===== config.mk =====
export PLATFORM = asap7
export DESIGN_NAME = serial_add_ctrl
export DESIGN_NICKNAME = d
export VERILOG_FILES = /design/src/rtl/serial_add_pkg.sv /design/src/rtl/serial_add_bit.sv /design/src/rtl/serial_add_ctrl.sv
export SDC_FILE = /design/constraint.sdc
export NUM_CORES = 1
export LEC_CHECK = 0
export ABC_AREA = 1
export BUFFER_PORTS_ARGS = -buffer_cell BUFx3_ASAP7_75t_R
export CAP_MARGIN = 10
export CORE_UTILIZATION = 40
export CORNER = TC
export DETAILED_ROUTE_END_ITERATION = 16
export PLACE_DENSITY_LB_ADDON = 0.05
export SYNTH_ARGS = -nofsm -noshare
export SYNTH_HDL_FRONTEND = slang
export SYNTH_SLANG_ARGS = --single-unit
export TNS_END_PERCENT = 100

===== constraint.sdc =====
# times in ps, capacitances in fF
create_clock -name clk -period 300 [get_ports clk]
set_clock_uncertainty 20 [all_clocks]
set_input_delay 15 -clock clk [delete_from_list [all_inputs] [get_ports clk]]
set_output_delay 15 -clock clk [all_outputs]
set_load 10 [all_outputs]

===== src/rtl/serial_add_pkg.sv =====
// serial_add_pkg: shared state encoding and default width for the bit-serial adder.
package serial_add_pkg;
    typedef enum logic [1:0] {S_IDLE, S_RUN, S_DONE} state_t;
    localparam int DEF_WIDTH = 8;
endpackage


===== src/rtl/serial_add_bit.sv =====
// serial_add_bit: gate-level 1-bit full adder cell.
module serial_add_bit (
    input  logic a_i,
    input  logic b_i,
    input  logic cin_i,
    output logic s_o,
    output logic cout_o
);
    logic p;
    assign p      = a_i ^ b_i;
    assign s_o    = p ^ cin_i;
    assign cout_o = (a_i & b_i) | (cin_i & p);
endmodule


===== src/rtl/serial_add_ctrl.sv =====
// serial_add_ctrl: bit-serial add/subtract sequencer, LSB first, one cell reused WIDTH cycles.
// Define SERIAL_ADD_OVF_EN to add the signed-overflow output ovf.
module serial_add_ctrl
    import serial_add_pkg::*;
#(
    parameter int WIDTH = DEF_WIDTH
) (
    input  logic             clk,
    input  logic             reset,
    input  logic             start,
    input  logic             sub,
    input  logic [WIDTH-1:0] a,
    input  logic [WIDTH-1:0] b,
    input  logic             cin,
    output logic             busy,
    output logic             done,
    output logic [WIDTH-1:0] sum,
    output logic             cout
`ifdef SERIAL_ADD_OVF_EN
    ,
    output logic             ovf
`endif
);
    localparam int CW = $clog2(WIDTH);
    state_t           state_q;
    logic [WIDTH-1:0] opa_q, opb_q;
    logic             carry_q;
    logic [CW-1:0]    cnt_q;
    logic             cell_s, cell_co;
    serial_add_bit u_bit (
        .a_i   (opa_q[0]),
        .b_i   (opb_q[0]),
        .cin_i (carry_q),
        .s_o   (cell_s),
        .cout_o(cell_co)
    );
    always_ff @(posedge clk) begin
        if (reset) begin
            state_q <= S_IDLE;
            busy    <= 1'b0;
            done    <= 1'b0;
            sum     <= '0;
            cout    <= 1'b0;
            opa_q   <= '0;
            opb_q   <= '0;
            carry_q <= 1'b0;
            cnt_q   <= '0;
`ifdef SERIAL_ADD_OVF_EN
            ovf     <= 1'b0;
`endif
        end else begin
            done <= 1'b0;
            case (state_q)
                S_RUN: begin
                    sum     <= {cell_s, sum[WIDTH-1:1]};
                    opa_q   <= opa_q >> 1;
                    opb_q   <= opb_q >> 1;
                    carry_q <= cell_co;
                    cnt_q   <= cnt_q + 1'b1;
                    if (cnt_q == CW'(WIDTH - 1)) begin
                        state_q <= S_DONE;
                        busy    <= 1'b0;
                        done    <= 1'b1;
                        cout    <= cell_co;
`ifdef SERIAL_ADD_OVF_EN
                        // carry_q is the carry into the MSB on this final step
                        ovf     <= carry_q ^ cell_co;
`endif
                    end
                end
                default: begin
                    if (start) begin
                        state_q <= S_RUN;
                        busy    <= 1'b1;
                        opa_q   <= a;
                        opb_q   <= sub ? ~b : b;
                        carry_q <= sub | cin;
                        cnt_q   <= '0;
                        sum     <= '0;
                    end else begin
                        state_q <= S_IDLE;
                    end
                end
            endcase
        end
    end
endmodule


==> impl_metrics.json, run 1 <==
{
  "first_pass_iters": 2,
  "ctsLongestPathBuffers": 2,
  "drc": 0,
  "hold_viol": 0,
  "seq_area_um2": 9.62,
  "internal_power_w": 0.000211,
  "ant_nets": 0,
  "cts.sinks": 33,
  "initial_core_util_pct": 41.2,
  "viasPerCell": 5.42,
  "drive_above_1_share_pct": 35.6,
  "powerDensity_nw_per_um2": 8400,
  "worstPathRequired_ps": 321,
  "worstPathMaxFanout": 9,
  "first_iter_violations": 14,
  "ir_worst_vdd_mv": 1.90,
  "areaGrowthSynthToFinish_pct": 28.9,
  "postSynthCellCount": 213,
  "slew_violations": 0,
  "hp-class": "primary input to register",
  "ys_seq_elements": 33,
  "wirelength_um": 489,
  "syn_area_per_cell_um2": 0.129,
  "grt_usage_pct": 5.99,
  "slew_headroom_pct": 68.1,
  "first_global_vias": 1909,
  "grt_max_degree": 16,
  "status": "finished, final reports clean",
  "cp-end-kind": "register",
  "htree_levels": 2,
  "die-height_um": 10.3,
  "p_clk_share_pct": 29.5,
  "ios": 32,
  "antenna_cells": 0,
  "yosysUniqueCellTypes": 24,
  "switching_share_pct": 29.3,
  "vias": 1907,
  "post_cts.resized_instances": 0,
  "fin_crit_sh_pct": 89.7,
  "min_period_ps": 269,
  "maxCapViolCount": 0,
  "fmax_mhz": 3720,
  "grtUsagem2_pct": 12.2,
  "grtUsagem4_pct": 2.28,
  "place.gp.congestion": 0.505,
  "top_usage_layer": "M3",
  "dp_hpwl_um": 323,
  "overflow": 0,
  "final_common_cell": "BUFx2",
  "grt_use_m3_pct": 12.3,
  "pwr-share-seq_pct": 47.5,
  "cts_tree": "done",
  "layout_common_cells": "49 x BUFx2, 40 x INVx1, 38 x BUFx3",
  "arrival_ps": 290,
  "worstSkewPairLatency_ps": 51,
  "grt_pass1_wl_um": 829,
  "final_cells": 352,
  "p_sw_w": 0.0000875,
  "syn_nets": 235,
  "cts-buffers-inserted": 5,
  "finalSetupTns_ps": 0,
  "rsz0062_at_grt": "no",
  "leakage_nw": 29.0,
  "yosysWarnings": 1,
  "start_kind": "register",
  "clk_pin_slew_ps": 33,
  "setup_viol": 0,
  "multi_input_area_um2": 14.8,
  "fillers": 382,
  "holdWs_ps": 3.10,
  "worst_pin_slew_ps": 102,
  "dieArea_um2": 106,
  "coreArea_um2": 66.9,
  "die_w_um": 10.3,
  "rrSetupSlack_ps": 31,
  "cts-root-buf": "BUFx2",
  "routedWlPerCell_um": 1.39,
  "numPlacedInstances": 300,
  "io_buffers": 31,
  "crit_type": "register to register",
  "syn_area_um2": 27.6,
  "yosysSeqAreaShare_pct": 34.9,
  "rows": 30,
  "combPwrFrac_pct": 23.0,
  "nNetsFinal": 313
}
## routing by layer
metal / up-vias / routed length [um] / part of all wire, %
M7: - / 0 / 0
M6: 0 / 0 / 0
M5: 0 / 20 / 4.1
M4: 19 / 24 / 4.9
M3: 54 / 246 / 50
M2: 1012 / 197 / 40
M1: 822 / - / -
## what timing repair did
action,4_1_cts,5_1_grt
endpoints found under the hold margin,24,0
hold buffers,44,0
setup buffers,0,0
## power by group through the flow
stage	registers (W)	clock network (W)	logic, W
detailed placement	0.000148	0	0.0000579
global route	0.000142	0.0000938	0.0000723
CTS	0.000142	0.0000897	0.0000690
finish	0.000142	0.0000880	0.0000687
global placement	0.000148	0	0.0000578
floorplan	0.000147	0	0.0000481
## sequential cells by signal, indices dropped and copies added, names as in the netlist
signal / flops
opa_q: 8
opb_q: 8
sum: 8
cnt_q: 3
state_q: 2
busy: 1
carry_q: 1
cout: 1
done: 1
## per-stage QoR
step / util [%] / setup WS, ps / power [W] / cell area, um2
after floorplan: - / 60.4 / 0.000195 / 27.6
after global placement: 47.1 / 49.1 / 0.000205 / 31.5
after detailed placement: 47.1 / 47.5 / 0.000205 / 31.5
after CTS: 53.1 / 30.3 / 0.000301 / 35.5
after global routing: 53.1 / 21.4 / 0.000308 / 35.5
final: 53.1 / 30.9 / 0.000299 / 35.5
## critical path, stage by stage, from the launching register on
cell and delay, ps:
DFFHQNx1 79, NOR2x1 41, NOR2x1 61, NAND2x1 21
AOI21x1 14, BUFx2 22
## logic make-up after synthesis
family | Yosys count | share of synthesized area [%]
buf+inv | 54 | 11.3
flops | 33 | 34.9
fa+ha+maj | 1 | 0.741
xor+xnor | 8 | 4.66
compound gates | 57 | 24.8
simple gates | 60 | 23.5
## Yosys cell counts, drive strengths merged
cell	n	area share [%]
AND3	1	0.32
BUF	11	4.0
XOR2	7	4.1
OAI21	9	3.8
INV	43	7.3
AOI21	35	15
FA	1	0.74
AOI211	1	0.63
AND2	1	0.32
NAND3	1	0.58
NAND2	22	7.0
OR2	1	0.32
AO21	3	0.95
NOR2	18	5.7
OA21	1	0.37
AOI22	8	4.2
XNOR2	1	0.58
DFFHQN	33	35
NOR3	16	9.3
## path summary, 6_finish.rpt
path               from  endpoint  cells past startpoint
max          state_q[0]  opb_q[0]                      5
min reg2reg      sum[0]    sum[0]                      3
max reg2reg  state_q[0]  opb_q[0]                      5
min                 sub  opb_q[7]                      4
## area by class of cell
class                   instances  area share, %
clock buffers                   8           2.26
inverters                      43           5.66
multi-input cells             126           41.7
flip-flops and latches         33           27.1
well taps                      60           4.92
repair buffers                 82           18.4
Note: power is estimated with default switching activity, not from simulation.
==> inputs of run 2 (changes only) <==
Settings changed: GPL_ROUTABILITY_DRIVEN from default to 0, REMOVE_ABC_BUFFERS from default to 1.
==> impl_metrics.json, run 2 (same netlist as run 1, synthesis figures left out) <==
{
  "crit_path_end": "opa_q[3]",
  "fmax_mhz": 3730,
  "whs_path_depth": 4,
  "slew_violations": 0,
  "multi_input_area_um2": 14.8,
  "ctsLongestPathBuffers": 2,
  "r2r-start": "state_q[1]",
  "initial_core_util_pct": 41.2,
  "cts-buffers-inserted": 5,
  "cts_tree": "done",
  "startpoint": "state_q[1]",
  "io_buffers": 31,
  "design_area_um2": 36.0,
  "die-height_um": 10.3,
  "arrival_ps": 288,
  "status": "finished, final reports clean",
  "rrSetupSlack_ps": 32,
  "dp_slack_ps": 56.9,
  "antenna_cells": 0,
  "first_iter_violations": 14,
  "htree_levels": 2,
  "worst_pin_slew_ps": 127,
  "cts-root-buf": "BUFx2",
  "setup_viol": 0,
  "grtUsagem4_pct": 2.51,
  "start_kind": "register",
  "reg.largest.list": "opa_q: 8 flops, opb_q: 8 flops, sum: 8 flops",
  "maxCapViolCount": 0,
  "vias": 1903,
  "fillers": 413,
  "leakage_nw": 30.0,
  "r2r_end": "opa_q[3]",
  "ios": 32,
  "overflow": 0,
  "hp-class": "primary input to register",
  "cp-end-kind": "register",
  "seq_area_um2": 9.62,
  "crit_type": "register to register",
  "grt_max_degree": 31,
  "rows": 30,
  "fin_crit_sh_pct": 89.3,
  "final_common_cell": "BUFx2",
  "cts.sinks": 33,
  "powerDensity_nw_per_um2": 8340,
  "clk_pin_slew_ps": 31,
  "ant_nets": 0,
  "top_usage_layer": "M2",
  "drc": 0,
  "routedWlPerCell_um": 1.33,
  "areaGrowthSynthToFinish_pct": 30.8,
  "setup_slack_ps": 32.0,
  "worstPathMaxFanout": 8,
  "worstSkewPairLatency_ps": 52,
  "coreArea_um2": 66.9,
  "wirelength_um": 476,
  "dieArea_um2": 106,
  "min_period_ps": 268,
  "layout_common_cells": "56 x BUFx2, 40 x INVx1, 38 x BUFx3",
  "r2r_cells": 6,
  "grt_usage_pct": 6.11,
  "first_pass_iters": 2,
  "grt_use_m3_pct": 11.9,
  "dp_hpwl_um": 313,
  "grt_pass1_wl_um": 844,
  "finalSetupTns_ps": 0,
  "die_w_um": 10.3,
  "placed_area_um2": 31.5,
  "drive_above_1_share_pct": 37.1,
  "worstPathRequired_ps": 320,
  "ir_worst_vdd_mv": 2.22,
  "nNetsFinal": 320,
  "rsz0062_at_grt": "no",
  "grtUsagem2_pct": 13.3,
  "hold_viol": 0,
  "post-cts-setup-buffers": 0,
  "slew_headroom_pct": 60.3,
  "viasPerCell": 5.30,
  "first_global_vias": 1988
}
-- run 2: changes by cell type in the layout (fill, tap and decap cells not counted) --
| cell | delta |
|---|---|
| BUFx2 | +7 |
-- run 2: how the worst min path moves through the flow --
| stage | from | endpoint | slack, ps |
|---|---|---|---|
| after global routing | sub | opb_q[7] | 4 |
| final | sub | opb_q[7] | 4 |
| after detailed placement | start | opb_q[7] | 24 |
| after CTS | sub | opb_q[7] | 2 |
| after floorplan | reset | carry_q | -10 |
| after global placement | start | opb_q[7] | 24 |
-- run 2: critical path, cell delays in order, from the launching register on --
cell	delay, ps
DFFHQNx1	73
BUFx3	40
AOI21x1	27
INVx2	36
OAI21x1	20
AOI21x1	14
BUFx2	23
-- run 2: cell type report --
| type | count | share of cell area (%) |
|---|---|---|
| clock buffer | 8 | 2.22 |
| inverter | 43 | 5.58 |
| multi-input combinational | 126 | 41.1 |
| sequential | 33 | 26.7 |
| tap | 60 | 4.85 |
| timing repair buffer | 89 | 19.5 |
-- run 2: where the power goes --
group          total [W]  leakage [nW]  internal (W)  switching [W]
logic          0.0000705          21.7     0.0000329      0.0000375
clock network  0.0000880         0.921     0.0000429      0.0000451
registers       0.000142          7.34      0.000137     0.00000498
total           0.000300          30.0      0.000213      0.0000876
-- run 2: layer usage --
layer	wire length, um	vias to the layer above
M6	0	0
M1	-	836
M5	18	0
M2	208	991
M4	26	18
M3	222	58
M7	0	-
-- run 2: metrics by stage --
stage,util (%),hold slack (ps),instances,total power (W)
2_1_floorplan,-,-10.3,202,0.000189
3_3_place_gp,47.1,24.0,300,0.000205
3_5_place_dp,47.1,23.9,300,0.000205
4_1_cts,53.9,2.10,359,0.000302
5_1_grt,53.9,3.53,359,0.000311
6_report,53.9,4.03,359,0.000300
-- run 2: what timing repair did --
item | in CTS | in global routing
endpoints found under the setup margin | 0 | 0
gates resized for setup | 0 | 0
hold buffers | 51 | 0
hold endpoints to repair | 28 | 0
==> inputs of run 3 (changes only) <==
Settings changed: ABC_AREA 1 to default.
==> impl_metrics.json, run 3 <==
{
  "post-cts-setup-buffers": 0,
  "postSynthCellCount": 182,
  "whs_path_depth": 5,
  "ios": 32,
  "grt_max_degree": 29,
  "internal_power_w": 0.000194,
  "async_flop_share_pct": 0,
  "first_global_vias": 1697,
  "clk_pin_slew_ps": 32,
  "rsz0062_at_grt": "no",
  "crit_type": "register to register",
  "worstPathRequired_ps": 318,
  "utilization_pct": 50.8,
  "routedWlPerCell_um": 1.54,
  "syn_area_um2": 24.7,
  "yosysSeqAreaShare_pct": 39.0,
  "routed-wl-m3_um": 204,
  "switching_share_pct": 27.3,
  "grt_usage_pct": 6.07,
  "ctsLongestPathBuffers": 2,
  "htree_levels": 2,
  "pwr-share-seq_pct": 53.1,
  "antenna_cells": 0,
  "powerDensity_nw_per_um2": 8870,
  "nNetsFinal": 256,
  "ys.flop_type": "DFFHQNx1",
  "fin_crit_sh_pct": 77.9,
  "leakage_nw": 25.8,
  "coreArea_um2": 59.2,
  "yosysTopAreaCell": "DFFHQNx1",
  "grt_pass1_wl_um": 762,
  "maxCapViolCount": 0,
  "drive_above_1_share_pct": 45.7,
  "start_kind": "register",
  "synth_commonest_cells": "33 x DFFHQNx1, 20 x INVx1, 17 x OA211x2",
  "cp-end-kind": "register",
  "cts-root-buf": "BUFx2",
  "r2r_cells": 4,
  "final_common_cell": "BUFx3",
  "die-height_um": 9.86,
  "io_buffers": 31,
  "top_layer_used": "M5",
  "p_sw_w": 0.0000729,
  "yosysTopAreaCellShare_pct": 39.0,
  "cts_tree": "done",
  "yosysWarnings": 1,
  "cts-buffers-inserted": 5,
  "hp-class": "primary input to register",
  "status": "finished, final reports clean",
  "p_clk_share_pct": 25.6,
  "setup_viol": 0,
  "reg.largest.list": "opa_q: 8 flops, opb_q: 8 flops, sum: 8 flops",
  "wl_m2_um": 194,
  "layout_common_cells": "35 x BUFx3, 33 x DFFHQNx1, 31 x BUFx2",
  "ant_nets": 0,
  "combPwrFrac_pct": 21.3,
  "viasPerCell": 6.01,
  "yosysUniqueCellTypes": 28,
  "ys_seq_elements": 33,
  "worstSkewPairLatency_ps": 51,
  "first_iter_violations": 37,
  "overflow": 0,
  "worst_pin_slew_ps": 121,
  "dp_hpwl_um": 288,
  "min_period_ps": 234,
  "dr_wl_m4_um": 28,
  "wirelength_um": 447,
  "post_cts.resized_instances": 0,
  "fillers": 328,
  "fmax_mhz": 4280,
  "dieArea_um2": 97.2,
  "first_pass_iters": 4,
  "initial_core_util_pct": 41.7,
  "arrival_ps": 251,
  "rows": 28,
  "drc": 0,
  "finalSetupTns_ps": 0,
  "vias": 1744,
  "worstPathMaxFanout": 7,
  "cts.sinks": 33,
  "slew_headroom_pct": 62.0,
  "die_w_um": 9.86,
  "slew_violations": 0,
  "yosysMostFrequentCell": "DFFHQNx1",
  "syn_area_per_cell_um2": 0.136,
  "hold_buffers": 25,
  "hold_viol": 0,
  "ir_worst_vdd_mv": 2.23,
  "synthTopCellsByArea": "DFFHQNx1 39%, OA211x2 8.0%, AO21x1 5.7%",
  "areaGrowthSynthToFinish_pct": 21.7
}
## run 3: cell count changes after synthesis, sizes merged, moves of 7 or more
cell	change
INV	-22
OA211	+17
NAND2	-10
OAI21	-8
NOR3	-16
AO21	+13
OR3	+10
NOR2	-12
AOI22	-8
AND2	+7
AOI21	-28
## run 3: worst paths after layout
kind                                 end      from  slack, ps
worst max-delay path                cout  cnt_q[1]         66
worst min register to register  opa_q[4]  opa_q[5]         35
worst max register to register      cout  cnt_q[1]         66
worst min-delay path            opb_q[4]      b[4]          3
## run 3: cells by family (layout without fill, tap and decap cells)
kind of cell	count (synthesis)	in the layout	synth area share, %
flops	33	33	39.0
xor+xnor	8	8	5.19
fa+ha+maj	1	1	0.826
buf+inv	36	88	10.9
compound gates	57	57	26.7
simple gates	47	47	17.4
## run 3: area by class of cell
cell class	count	area, um2	area share (%)
clock buffers	7	0.554	1.84
inverters	21	0.977	3.25
multi-input cells	113	12.4	41.2
flip-flops and latches	33	9.62	32.0
well taps	56	1.63	5.43
repair buffers	60	4.88	16.3
## run 3: critical path, cell delays in order (launching register included)
cell and delay (ps):
DFFHQNx1 64, OR2x2 32, OR4x1 60, NAND2x1 18, OA211x2 28
## run 3: per-layer routing
layer  vias to the layer above  global-route usage [%]
M5                           0                    2.30
M6                           0                       0
M2                         931                    14.0
M4                          24                    2.46
M7                           -                       0
M3                          69                    11.0
M1                         720                       -
## run 3: stage by stage
step,worst slack [ps],power [W],cell area (um2),cells,hold slack [ps]
3_5_place_dp,68.2,0.000198,27.7,258,32.1
2_1_floorplan,15.2,0.000182,23.0,167,-10.3
5_1_grt,61.2,0.000276,30.0,290,0.578
3_3_place_gp,70.3,0.000198,27.7,258,32.0
4_1_cts,66.1,0.000269,30.0,290,1.07
6_report,66.4,0.000266,30.0,290,2.98
## run 3: power by group through the flow
stage / logic (W) / clock network [W] / registers [W]
4_1_cts: 0.0000569 / 0.0000702 / 0.000142
3_5_place_dp: 0.0000511 / 0 / 0.000147
3_3_place_gp: 0.0000506 / 0 / 0.000147
2_1_floorplan: 0.0000347 / 0 / 0.000147
5_1_grt: 0.0000596 / 0.0000742 / 0.000142
6_report: 0.0000568 / 0.0000682 / 0.000142
